<file path="config.mk">
export PLATFORM = ihp-sg13g2
export DESIGN_NAME = pixel_filter_pipe
export DESIGN_NICKNAME = d
export VERILOG_FILES = /design/src/rtl/pixel_filter_pipe.sv
export SDC_FILE = /design/constraint.sdc
export NUM_CORES = 1
export LEC_CHECK = 0
export BUFFER_PORTS_ARGS = -buffer_cell sg13g2_buf_4
export CAP_MARGIN = 40
export CORE_UTILIZATION = 50
export CTS_CLUSTER_SIZE = 8
export DETAILED_ROUTE_END_ITERATION = 10
export PLACE_DENSITY_LB_ADDON = 0.2
export SYNTH_ARGS = -nofsm -noshare
export SYNTH_HDL_FRONTEND = slang
export SYNTH_SLANG_ARGS = --single-unit
</file>
<file path="constraint.sdc">
create_clock -name clk -period 3 [get_ports clk]
set_input_delay 0.6 -clock clk [delete_from_list [all_inputs] [get_ports clk]]
set_output_delay 0.6 -clock clk [all_outputs]
set_load 0.01 [all_outputs]
</file>
<file path="src/rtl/pixel_filter_pipe.sv">
// pixel_filter_pipe: line-selected pixel filter (pass/grey/invert/blur) feeding a
// 12-bit quantiser with optional per-line error-diffusion dither; fixed 3-cycle latency.
module pixel_filter_pipe #(
    parameter int CH_IN  = 6,
    parameter int CH_OUT = 4
) (
    input  logic                  clk,
    input  logic                  reset,
    input  logic                  enable,
    input  logic                  pixel_valid,
    input  logic                  synch_pulse,
    input  logic [3*CH_IN-1:0]    raw_rgb,
    input  logic [1:0]            mode,
    input  logic                  dither_en,
    output logic [3*CH_OUT-1:0]   rgb_out,
    output logic                  out_valid,
    output logic                  out_synch
);
    localparam int D = CH_IN - CH_OUT;
    localparam int W = 3 * CH_IN;
    logic [W-1:0]      d1, d2, d3;
    logic              v1, v2, v3, y1, y2, e1, e2, t1, t2;
    logic [1:0]        m1, m2, line_mode;
    logic              line_dith, start, has_p, has_n;
    logic [D-1:0]      err [3];
    logic [D-1:0]      err_next [3];
    logic [CH_OUT-1:0] q [3];
    logic [CH_IN-1:0]  c [3];
    logic [CH_IN-1:0]  p [3];
    logic [CH_IN-1:0]  n [3];
    logic [CH_IN-1:0]  f [3];
    logic [CH_IN-1:0]  blur [3];
    logic [CH_IN-1:0]  grey;
    logic [CH_IN:0]    sum [3];

    assign start = pixel_valid && synch_pulse;

    // mode/dither are sampled at line start and travel with every pixel of that line
    always_ff @(posedge clk or posedge reset) begin
        if (reset) begin
            {d1, d2, d3} <= '0;
            {v1, v2, v3, y1, y2, e1, e2, t1, t2} <= '0;
            {m1, m2, line_mode, line_dith} <= '0;
        end else begin
            if (start) begin
                line_mode <= mode;
                line_dith <= dither_en;
            end
            d1 <= raw_rgb;
            v1 <= pixel_valid;
            y1 <= start;
            m1 <= start ? mode : line_mode;
            t1 <= start ? dither_en : line_dith;
            e1 <= enable;
            d2 <= d1;
            v2 <= v1;
            y2 <= y1;
            m2 <= m1;
            t2 <= t1;
            e2 <= e1;
            d3 <= d2;
            v3 <= v2;
        end
    end

    always_comb begin
        has_p = v3 && !y2;
        has_n = v1 && !y1;
        for (int i = 0; i < 3; i++) begin
            c[i] = d2[(2-i)*CH_IN +: CH_IN];
            p[i] = has_p ? d3[(2-i)*CH_IN +: CH_IN] : c[i];
            n[i] = has_n ? d1[(2-i)*CH_IN +: CH_IN] : c[i];
            blur[i] = CH_IN'(((CH_IN+2)'(p[i]) + ((CH_IN+2)'(c[i]) << 1) + (CH_IN+2)'(n[i])) >> 2);
        end
        grey = CH_IN'(((CH_IN+2)'(c[0]) + ((CH_IN+2)'(c[1]) << 1) + (CH_IN+2)'(c[2])) >> 2);
        for (int i = 0; i < 3; i++) begin
            f[i] = m2 == 2'd0 ? c[i] : m2 == 2'd1 ? grey : m2 == 2'd2 ? ~c[i] : blur[i];
            sum[i] = (CH_IN+1)'(f[i]) + (CH_IN+1)'(y2 ? {D{1'b0}} : err[i]);
            q[i] = !t2 ? f[i][CH_IN-1:D] : sum[i][CH_IN] ? {CH_OUT{1'b1}} : sum[i][CH_IN-1:D];
            err_next[i] = (!t2 || sum[i][CH_IN]) ? {D{1'b0}} : sum[i][D-1:0];
        end
    end

    always_ff @(posedge clk or posedge reset) begin
        if (reset) begin
            rgb_out <= '0;
            out_valid <= 1'b0;
            out_synch <= 1'b0;
            err <= '{default: '0};
        end else begin
            out_valid <= v2;
            out_synch <= v2 && y2;
            rgb_out <= (v2 && e2) ? {q[0], q[1], q[2]} : '0;
            if (v2 && e2) err <= err_next;
        end
    end
endmodule

</file>
* After elaboration in Yosys (flattened, before gate mapping)
Index checks and enable logic that the tools add are counted.
Operators by class: add/sub/neg operators 11, multiply operators 0, divide/modulo/power cells 0, $lt $le $gt $ge 0, eq/ne operators 2, shifts and indexed selects 0, mux-type cells 28, bitwise operators 3, reduce and logical (&&, ||, !) cells 12
Operators by type and width (number):
- $mux W6 | 15
- $add A6 B7 Y8 | 4
- $add A8 B6 Y8 | 4
- $mux W4 | 6
- $add A6 B2 Y7 | 3
- $not A6 Y6 | 3
- $mux W12 | 1
- $mux W2 | 6
- $logic_and A1 B1 Y1 | 5
- $logic_not A1 Y1 | 3
- $logic_or A1 B1 Y1 | 3
- $eq A2 B1 Y1 const B | 1
- $eq A2 B2 Y1 const B | 1
- $logic_not A2 Y1 | 1
Storage, ports and cells: register bits 86, latch bits 0, RAM bits 0, memory bits (read-only) 0, bits of input ports 26, output and inout port bits 14, memories 0

* Longest topological paths before layout
Gate-level depths: netlist of the first run.
depth after elaboration 12, gate-level depth with buffers 18, mapped depth without buffers 12

* Worst setup path before layout of the first run
Ideal clock, no wire load.
kind register to register, start register d2[13], in the netlist c[13], end register rgb_out[2], data arrival time 2.058 ns, path slack 0.818 ns, cell stages (with the launch flop) 15, path buffers 2, period minus slack after synthesis 2.182 ns, cells stage by stage dfrbpq_1 > buf_16 > a22oi_1 > o21ai_1 > a21oi_2 > o21ai_1 > nand3_1 > a22oi_1 > and4_1 > mux2_1 > nor4_1 > and4_1 > buf_2 > o21ai_1 > a21oi_1
Between the ends: longest elaborated chain between the ends 8
Ends and longest elaborated chain:
- from (decl) | RTL line 21 | logic [W-1:0] d1, d2, d3;
- from (signal assigned) | RTL line 41 | {d1, d2, d3} <= '0;
- from (signal assigned) | RTL line 55 | d2 <= d1;
- $add A6 B7 Y8 * | RTL line 75 | grey = CH_IN'(((CH_IN+2)'(c[0]) + ((CH_IN+2)'(c[1]) << 1) + (CH_IN+2)'(c[2])) >> 2);
- $add A8 B6 Y8 * | RTL line 75
- $mux W6 * (2 in a row) | RTL line 77 | f[i] = m2 == 2'd0 ? c[i] : m2 == 2'd1 ? grey : m2 == 2'd2 ? ~c[i] : blur[i];
- $add A6 B2 Y7 | RTL line 78 | sum[i] = (CH_IN+1)'(f[i]) + (CH_IN+1)'(y2 ? {D{1'b0}} : err[i]);
- $mux W4 | RTL line 79 | q[i] = !t2 ? f[i][CH_IN-1:D] : sum[i][CH_IN] ? {CH_OUT{1'b1}} : sum[i][CH_IN-1:D];
- $mux W4 * | RTL line 79
- $mux W12 * | RTL line 93 | rgb_out <= (v2 && e2) ? {q[0], q[1], q[2]} : '0;
- to (signal assigned) | RTL line 93
- to (decl) | RTL line 15 | output logic [3*CH_OUT-1:0] rgb_out,
Mark *: on every way between the ends. The rest lies on a longest branch, timed or not. A chain may end at the register's enable or synchronous reset.

* Final worst setup path of the first run
start register y2, end register err[2] (netlist name)
Between the ends: longest elaborated chain between the ends 11, elaborated cells between the ends (all ways) 12
Ends and longest elaborated chain:
- from (decl) | RTL line 22 | logic v1, v2, v3, y1, y2, e1, e2, t1, t2;
- from (signal assigned) | RTL line 57 | y2 <= y1;
- $logic_not A1 Y1 | RTL line 67 | has_p = v3 && !y2;
- $logic_and A1 B1 Y1 | RTL line 67
- $mux W6 | RTL line 71 | p[i] = has_p ? d3[(2-i)*CH_IN +: CH_IN] : c[i];
- $add A6 B7 Y8 | RTL line 73 | blur[i] = CH_IN'(((CH_IN+2)'(p[i]) + ((CH_IN+2)'(c[i]) << 1) + (CH_IN+2)'(n[i])) >> 2);
- $add A8 B6 Y8 | RTL line 73
- $mux W6 (3 in a row) | RTL line 77
- $add A6 B2 Y7 * | RTL line 78
- $logic_or A1 B1 Y1 | RTL line 80 | err_next[i] = (!t2 || sum[i][CH_IN]) ? {D{1'b0}} : sum[i][D-1:0];
- $mux W2 * | RTL line 80
- to (signal assigned) | RTL line 94 | if (v2 && e2) err <= err_next;
- to (decl) | RTL line 25 | logic [D-1:0] err [3];
Marks and branches as above.

==> results of run 1 <==
-- power groups by stage --
stage / Combinational (mW) / Sequential (mW) / Clock (mW)
2_1_floorplan: 0.697 / 1.71 / 0
4_1_cts: 0.888 / 1.73 / 1.22
5_1_grt: 0.997 / 1.74 / 1.26
6_report: 0.904 / 1.73 / 1.19
3_3_place_gp: 0.858 / 1.74 / 0
3_5_place_dp: 0.884 / 1.74 / 0
-- how the worst min path moves through the flow --
| stage | end | slack [ns] |
|---|---|---|
| 6_report | e2 | 0.19 |
| 5_1_grt | e2 | 0.19 |
| 3_5_place_dp | e2 | 0.18 |
| 3_3_place_gp | e2 | 0.19 |
| 2_1_floorplan | e2 | 0.18 |
| 4_1_cts | m2[0] | 0.21 |
-- cells in the final DEF, fill, tap and decap left out, types with 23 or more instances in the layout --
master     n
mux2_1    23
buf_1     80
o21ai_1   86
xor2_1    31
a221oi_1  35
a21oi_1   69
a22oi_1   43
xnor2_1   38
nor2_1    65
inv_1     60
buf_4     39
nand2_1   67
nand3_1   30
dfrbpq_1  86
-- sequential cells by signal (all words and copies together), names as in the netlist --
signal / count
err: 6
d3: 18
e1: 1
out_synch: 1
line_dith: 1
line_mode: 2
out_valid: 1
c: 18
v2: 1
t2: 1
d1: 18
e2: 1
y1: 1
m2: 2
v1: 1
y2: 1
rgb_out: 12
-- critical path, delay by kind of cell (launching register included) --
| kind | cells | cell delay [ns] |
|---|---|---|
| muxes | 1 | 0.17 |
| xor gates and xnor gates | 2 | 0.40 |
| DFF | 1 | 0.29 |
| AOI/OAI and AO/OA | 4 | 0.46 |
| buffers and inverters | 3 | 0.51 |
| and+or+nand+nor | 4 | 0.71 |
-- cells by family (layout without fill, tap and decap cells) --
logic type / Yosys count / after routing
XOR/XNOR: 69 / 69
AND/OR/NAND/NOR: 307 / 307
buffers and inverters: 126 / 202
flip-flops: 86 / 86
multiplexers: 23 / 23
AO/OA/AOI/OAI: 256 / 256
-- routing by layer --
| metal | global-route usage, % | vias up |
|---|---|---|
| Metal2 | 24.6 | 3023 |
| Metal3 | 14.2 | 323 |
| Metal1 | - | 3264 |
| Metal5 | 0 | - |
| Metal4 | 0.528 | 2 |
-- layout make-up --
type	count	area, um2	share of cell area [%]
Multi-Input combinational cell	655	6910	51.6
Timing Repair Buffer	125	1200	8.96
Clock inverter	10	54.4	0.406
Sequential cell	86	4210	31.4
Clock buffer	17	749	5.59
Inverter	50	272	2.03
-- timing repair --
action,CTS,global route
setup buffers,0,2
endpoints found under the setup margin,0,17
hold buffers,0,0
resized for setup,0,6
==> out/metrics.yaml, run 1 <==
synth-compound-area-share_pct: 22.1
ys.flop_type: "dfrbpq_1"
grt_overflow: 0
setup_viol: 0
routedLengthmetal2_mm: 12.9
seq_area_frac_synth_pct: 34.8
peakVddDrop_v: 0.00954
clkPwrFrac_pct: 31.1
syn2layout_area_growth_pct: 10.7
cp_data_required_time_ns: 3.17
max_stage_delay_ns: 0.35
drtAntennaViolNets: 0
tightest_slew_ns: 0.379
r2r-end: "err[2]"
critPathLaunch: "y2"
worstPathCellList: "nand2b_2, buf_1, buf_1, buf_2, mux2_1, a22oi_1, xnor2_1, xnor2_1, or2_1, a21oi_1, nor4_1, a21o_1, nor4_2, o21ai_1"
arrival_ns: 2.87
fmax_ghz: 0.371
synth.avg_cell_area_um2: 14.0
track_usage_pct: 9.54
synthCells: 867
crit_path_start_kind: "flip-flop"
ys_ff_latch: 86
dp_slack_ns: 0.111
drv_fanout: 1
dp.cells: 914
drt-total-wl_mm: 25.4
p_sw_share_pct: 25.7
p_sw_uw: 982
synth_comb_area_leader: "simple AND/OR/NAND/NOR gates"
cp_max_fo: 8
fp.dieW_um: 191
port_buffers: 39
cts-root-buf: "buf_8"
vias_per_cell: 7.01
yosys_warnings: 1
nets: 961
synth_top_area_share_pct: 34.8
rsz0062_at_grt: "no"
routedWlPerCell_um: 27.0
path_class: "reg2reg"
reg2reg_slack_ns: 0.31
endpoint: "err[2]"
metal3_length_mm: 10.8
drt_first_pass_iters: 4
clock_latency_ns: 0.31
outcome: "finished with violations"
vias: 6612
relSlewSlack_pct: 84.9
timing.final.crit_share_pct: 89.8
drv_cap: 0
ioPinCount: 40
cts_sinks: 86
p_per_area_nw_per_um2: 285
hold_viol: 0
ys_types: 35
cts_tree: "done"
die_h_um: 191
worst_path_max_delay_cell: "nor4_1"
stdcell_count: 943
fillCellCount: 1315
min_from: "e1"
ctsHtreeMaxLevel: 4
synthSimpleGateAreaFrac_pct: 22.9
dp_hpwl_mm: 20.3
clkTransAtPathRegs_ns: 0.03
whs_ns: 0.191
placedInstanceArea_um2: 12500
place.gp.congestion: 0.523
synth.area.top_cells: "dfrbpq_1 35%, o21ai_1 6.4%, a21oi_1 5.2%, xnor2_1 4.6%, a221oi_1 4.2%"
routed-wl-metal4_mm: 1.74
syn_nets: 893
fin_skew_ns: 0.0131
yosysTopAreaCell: "dfrbpq_1"
drt_iter0_markers: 547
p_int_mw: 2.84
combinationalPowerShare_pct: 23.6
synth_mux_area_share_pct: 3.45
tapCellCount: 0
yosys.area_share.xor_xnor_pct: 8.27
synth_common_cells: "86 x dfrbpq_1, 86 x o21ai_1, 69 x a21oi_1"
start_util_pct: 51.7
drc_errors: 0
drive_gt1_share_pct: 8.48
r2r-start: "y2"
utilization_pct: 57.2
hold_depth: 0
maxUsedRoutingLayer: "Metal5"
min_path_type: "reg2reg"
grt_pass1_vias: 6238
num_rows: 40
core_area_um2: 23400
maxSlewViolCount: 0
antenna_found_initial: 0
end_kind: "flip-flop"
numCtsBuffers: 17
die_area_um2: 36300
grt_pass1_wl_mm: 40.4
fin_setup_tns_ns: 0
netlist_area_um2: 12100
grt_max_degree: 17
fin_area_um2: 13400
violations: "max-fanout violations"
worst_slack_ns: 0.305
power_frac_seq_pct: 45.3
period_needed_ns: 2.69
n_antenna_cell: 0
rr_worst_depth: 14
leakagePower_nw: 702
power_mw: 3.83
cts_buffer_depth: 2
No activity file was read; power rests on OpenSTA's default activity.
==> run 2, diff against run 1 <==
CORE_UTILIZATION = 40   (was 50)
CTS_BUF_LIST = sg13g2_buf_16   (was default)
==> run 2 against run 1 <==
Against the previous run: global-route usage shrank 1.8 points; highest routed layer unchanged; register-to-register slack lost 0.10 ns; critical path depth is the same; die area grew 20%; flip-flop and latch count is the same; the run still ends with max-fanout violations unresolved.
==> out/metrics.yaml, run 2 (synthesized netlist as in run 1, its figures left out) <==
outcome: "finished with violations"
violations: "max-fanout violations"
syn2layout_area_growth_pct: 10.6
numCtsBuffers: 17
fin_setup_tns_ns: 0
cp_data_required_time_ns: 3.10
die_area_um2: 43700
hold_viol: 0
die_h_um: 209
p_per_area_nw_per_um2: 286
ctsHtreeMaxLevel: 4
fin_skew_ns: 0.0117
routed-wl-metal4_um: 501
end_kind: "flip-flop"
grt_max_degree: 17
vias_per_cell: 6.68
use_metal3_pct: 13.5
antenna_found_initial: 0
whs_ns: 0.201
rr_worst_depth: 14
cp_max_fo: 8
drt-total-wl_mm: 25.2
grt_use_metal2_pct: 17.9
tightest_slew_ns: 0.421
clkTransAtPathRegs_ns: 0.03
drt_iter0_markers: 308
num_rows: 45
arrival_ns: 2.90
grt_pass1_wl_mm: 39.7
grt_overflow: 0
setup_viol: 0
drv_fanout: 1
port_buffers: 39
drc_errors: 0
final_cell_mix: "86 x o21ai_1, 86 x dfrbpq_1, 80 x buf_1"
fillCellCount: 1817
clock_latency_ns: 0.23
tapCellCount: 0
hold_depth: 0
ioPinCount: 40
dp_hpwl_mm: 20.2
drtAntennaViolNets: 0
cts_sinks: 86
path_class: "reg2reg"
drive_gt1_share_pct: 7.94
metal3_length_mm: 12.2
dp.cells: 913
min_path_type: "reg2reg"
cts-root-buf: "buf_16"
relSlewSlack_pct: 83.2
fp.dieW_um: 209
rsz0062_at_grt: "no"
timing.final.crit_share_pct: 93.3
crit_path_start_kind: "flip-flop"
routedLengthmetal2_mm: 12.5
drt_first_pass_iters: 4
stdcell_count: 944
period_needed_ns: 2.80
worst_slack_ns: 0.202
power_mw: 3.83
grt_use_metal4_pct: 0.0201
grt.busiest_layer: "Metal2"
track_usage_pct: 7.74
dp_slack_ns: 0.218
ctsHoldBuffers: 0
cts_tree: "done"
n_antenna_cell: 0
peakVddDrop_v: 0.0107
core_area_um2: 29500
start_util_pct: 41.1
maxSlewViolCount: 0
fmax_ghz: 0.357
place.gp.congestion: 0.501
grt_pass1_vias: 6233
leakagePower_nw: 1070
nets: 962
routedWlPerCell_um: 26.7
cts_buffer_depth: 2
drv_cap: 0
vias: 6308
## run 2: path summary, 6_finish.rpt
path	start	end	slack, ns
setup / recovery	y2	rgb_out[3]	0.20
hold / removal	e1	e2	0.20
setup reg to reg	y2	rgb_out[3]	0.20
hold reg to reg	e1	e2	0.20
max in group asynchronous	reset	c[1]	1.64
min in group asynchronous	reset	d1[12]	0.70
## run 2: layout make-up
class,instances,area (um2),share of cell area (%)
clock buffer,17,771,5.76
clock inverter,10,54.4,0.407
inverter,50,272,2.03
multi-input combinational,655,6870,51.3
sequential,86,4210,31.5
timing repair buffer,126,1210,9.04
## run 2: stage by stage
| stage | utilization (%) | area (um2) |
|---|---|---|
| after floorplan | - | 12100 |
| after global placement | 42.5 | 12500 |
| after detailed placement | 42.5 | 12500 |
| after CTS | 45.3 | 13400 |
| after global routing | 45.4 | 13400 |
| final | 45.4 | 13400 |
## run 2: repair_timing
action	in CTS	in global routing
setup buffers	0	4
setup endpoints to repair	0	3
gates resized for setup	0	0
## run 2: report_power, final
part / switching, mW / internal, mW
combinational: 0.513 / 0.374
clock: 0.381 / 0.826
sequential: 0.0743 / 1.66
total: 0.968 / 2.86
## run 2: per-layer routing
| metal | share of wire (%) | vias to the layer above |
|---|---|---|
| Metal5 | 0.016 | - |
| Metal4 | 2.0 | 2 |
| Metal3 | 48 | 122 |
| Metal2 | 50 | 2932 |
| Metal1 | - | 3252 |
## run 2: critical path, cell delays in order, from the launching register on
cell	delay, ns
dfrbpq_1	0.27
nor2b_1	0.29
buf_2	0.20
buf_1	0.22
mux2_1	0.21
xor2_1	0.10
a22oi_1	0.12
xnor2_1	0.26
or2_1	0.16
a21oi_1	0.07
and2_1	0.09
nor4_1	0.27
and4_1	0.28
a21oi_1	0.09
nor2_1	0.06
==> run 3, diff against run 2 <==
ABC_AREA = 1   (was default)
==> run 3 against run 2 <==
Against the previous run: synthesized area decreased by 23%; via count shrank 30%; die area down 19%; global-route usage down 0.90 points; count of clock-buffer cells in the layout unchanged; register-to-register slack improved by 0.29 ns; sequential share of layout area grew 7.8 points; flip-flop and latch count unchanged; worst setup slack improved by 0.29 ns; critical path depth is 5 higher; the flow still finishes with violations (max-fanout violations).
==> out/metrics.yaml, run 3 <==
stdcell_count: 728
cts_buffer_depth: 2
drt_first_pass_iters: 4
p_per_area_nw_per_um2: 334
post-cts-setup-buffer-count: 0
drtAntennaViolNets: 0
ys_types: 31
synth.avg_cell_area_um2: 14.3
fp.dieW_um: 188
n_antenna_cell: 0
core_area_um2: 23000
synth_common_cells: "149 x nand2_1, 86 x dfrbpq_1, 58 x inv_1"
start_util_pct: 40.6
syn2layout_area_growth_pct: 14.9
dp_hpwl_mm: 13.8
track_usage_pct: 6.84
cts-root-buf: "buf_16"
ctsResizeCount: 0
drc_errors: 0
critPathLaunch: "v1"
die_h_um: 188
maxSlewViolCount: 0
worst_slack_ns: 0.495
cts_tree: "done"
violations: "max-fanout violations"
yosys_warnings: 1
setup_viol: 0
fillCellCount: 1378
drt-total-wl_mm: 17.2
cp_data_required_time_ns: 3.10
leakagePower_nw: 832
syn_nets: 679
r2r-start: "v1"
place.gp.congestion: 0.500
fin_setup_tns_ns: 0
fmax_ghz: 0.399
ctsHoldBuffers: 0
grt_pass1_wl_mm: 28.1
clkTransAtPathRegs_ns: 0.03
drt_iter0_markers: 268
fin_skew_ns: 0.00906
port_buffers: 39
ys.flop_type: "dfrbpq_1"
tightest_slew_ns: 0.360
cts_sinks: 86
min_from: "e1"
antenna_found_initial: 0
dp_slack_ns: 0.520
ys_ff_latch: 86
ioPinCount: 40
nets: 746
relSlewSlack_pct: 85.6
synth.most_common_cell: "nand2_1"
grt_overflow: 0
num_rows: 40
yosysTopAreaCell: "dfrbpq_1"
numCtsBuffers: 17
rsz0062_at_grt: "no"
final_cell_mix: "149 x nand2_1, 86 x dfrbpq_1, 68 x inv_1"
clock_latency_ns: 0.22
cp_max_fo: 8
end_kind: "flip-flop"
tapCellCount: 0
arrival_ns: 2.61
synth_top_area_share_pct: 45.1
layout_commonest_cell: "nand2_1"
timing.final.crit_share_pct: 83.5
outcome: "finished with violations"
crit_path_start_kind: "flip-flop"
peakVddDrop_v: 0.00744
grt_pass1_vias: 4442
dp.cells: 701
seq_area_frac_synth_pct: 45.1
synth.area.top_cells: "dfrbpq_1 45%, nand2_1 12%, xnor2_1 7.1%, o21ai_1 5.1%, a21oi_1 4.7%"
ctsHtreeMaxLevel: 4
routedWlPerCell_um: 23.7
vias: 4399
period_needed_ns: 2.51
min_path_type: "reg2reg"
synthCells: 653
netlist_area_um2: 9340
whs_ns: 0.194
vias_per_cell: 6.04
drv_fanout: 1
hold_viol: 0
grt_max_degree: 17
drive_gt1_share_pct: 13.3
path_class: "reg2reg"
die_area_um2: 35300
drv_cap: 0
==> run 3: cell type report <==
class                      count  area (um2)  share of cell area, %
sequential                    86        4210                   39.3
clock inverter                10        54.4                  0.507
timing repair buffer          64         753                   7.02
clock buffer                  17         771                   7.19
multi-input combinational    492        4600                   42.9
inverter                      59         334                   3.11
==> run 3: cell families (layout without fill, tap and decap cells) <==
kind of cell           after synthesis  in the layout  share of synthesized area (%)
AND/OR/NAND/NOR                    315            315                           27.7
flip-flops                          86             86                           45.1
XOR/XNOR                            61             61                           9.48
buffers and inverters               75            150                           5.62
AO/OA/AOI/OAI                      113            113                           11.5
multiplexers                         3              3                          0.583
==> run 3: path summary, 6_finish.rpt <==
| kind | end | slack (ns) | cells after the start |
|---|---|---|---|
| setup / recovery | rgb_out[8] | 0.49 | 19 |
| hold / removal | e2 | 0.19 | 0 |
| setup reg to reg | rgb_out[8] | 0.49 | 19 |
| hold reg to reg | e2 | 0.19 | 0 |
| max in group asynchronous | c[15] | 1.65 | 5 |
| min in group asynchronous | d1[1] | 0.74 | 2 |
==> run 3: critical path: stages, from the launching register on <==
cell and delay, ns:
dfrbpq_1 0.20, inv_1 0.04, nor2_1 0.28, buf_2 0.22, buf_2 0.13, buf_1 0.18
nand2_1 0.09, o21ai_1 0.09, xor2_1 0.22, xnor2_1 0.17, nand2_2 0.09, nand2_1 0.04
nand2_1 0.08, nand2b_1 0.06, nand2_1 0.07, a21oi_2 0.12, nand3_1 0.17, nand2_1 0.06
nor2b_1 0.04, nor2b_1 0.05
==> run 3: per-layer routing <==
layer	vias to the layer above	wire (um)	GRT usage [%]
Metal1	2298	-	-
Metal2	1971	8690	16.8
Metal3	130	7890	11.2
Metal4	0	635	0
Metal5	-	0	0
==> run 3: report_power, final <==
| group | internal, mW | switching (mW) | total, mW |
|---|---|---|---|
| registers | 1.64 | 0.0393 | 1.68 |
| clock network | 0.826 | 0.368 | 1.19 |
| logic | 0.289 | 0.420 | 0.709 |
| total | 2.75 | 0.827 | 3.58 |
==> run 3: metrics by stage <==
stage	total power, mW	instance area [um2]	util (%)
global placement	2.38	9900	43.0
global route	3.74	10700	46.6
floorplan	2.22	9340	-
finish	3.58	10700	46.6
CTS	3.60	10700	46.6
detailed placement	2.39	9900	43.0
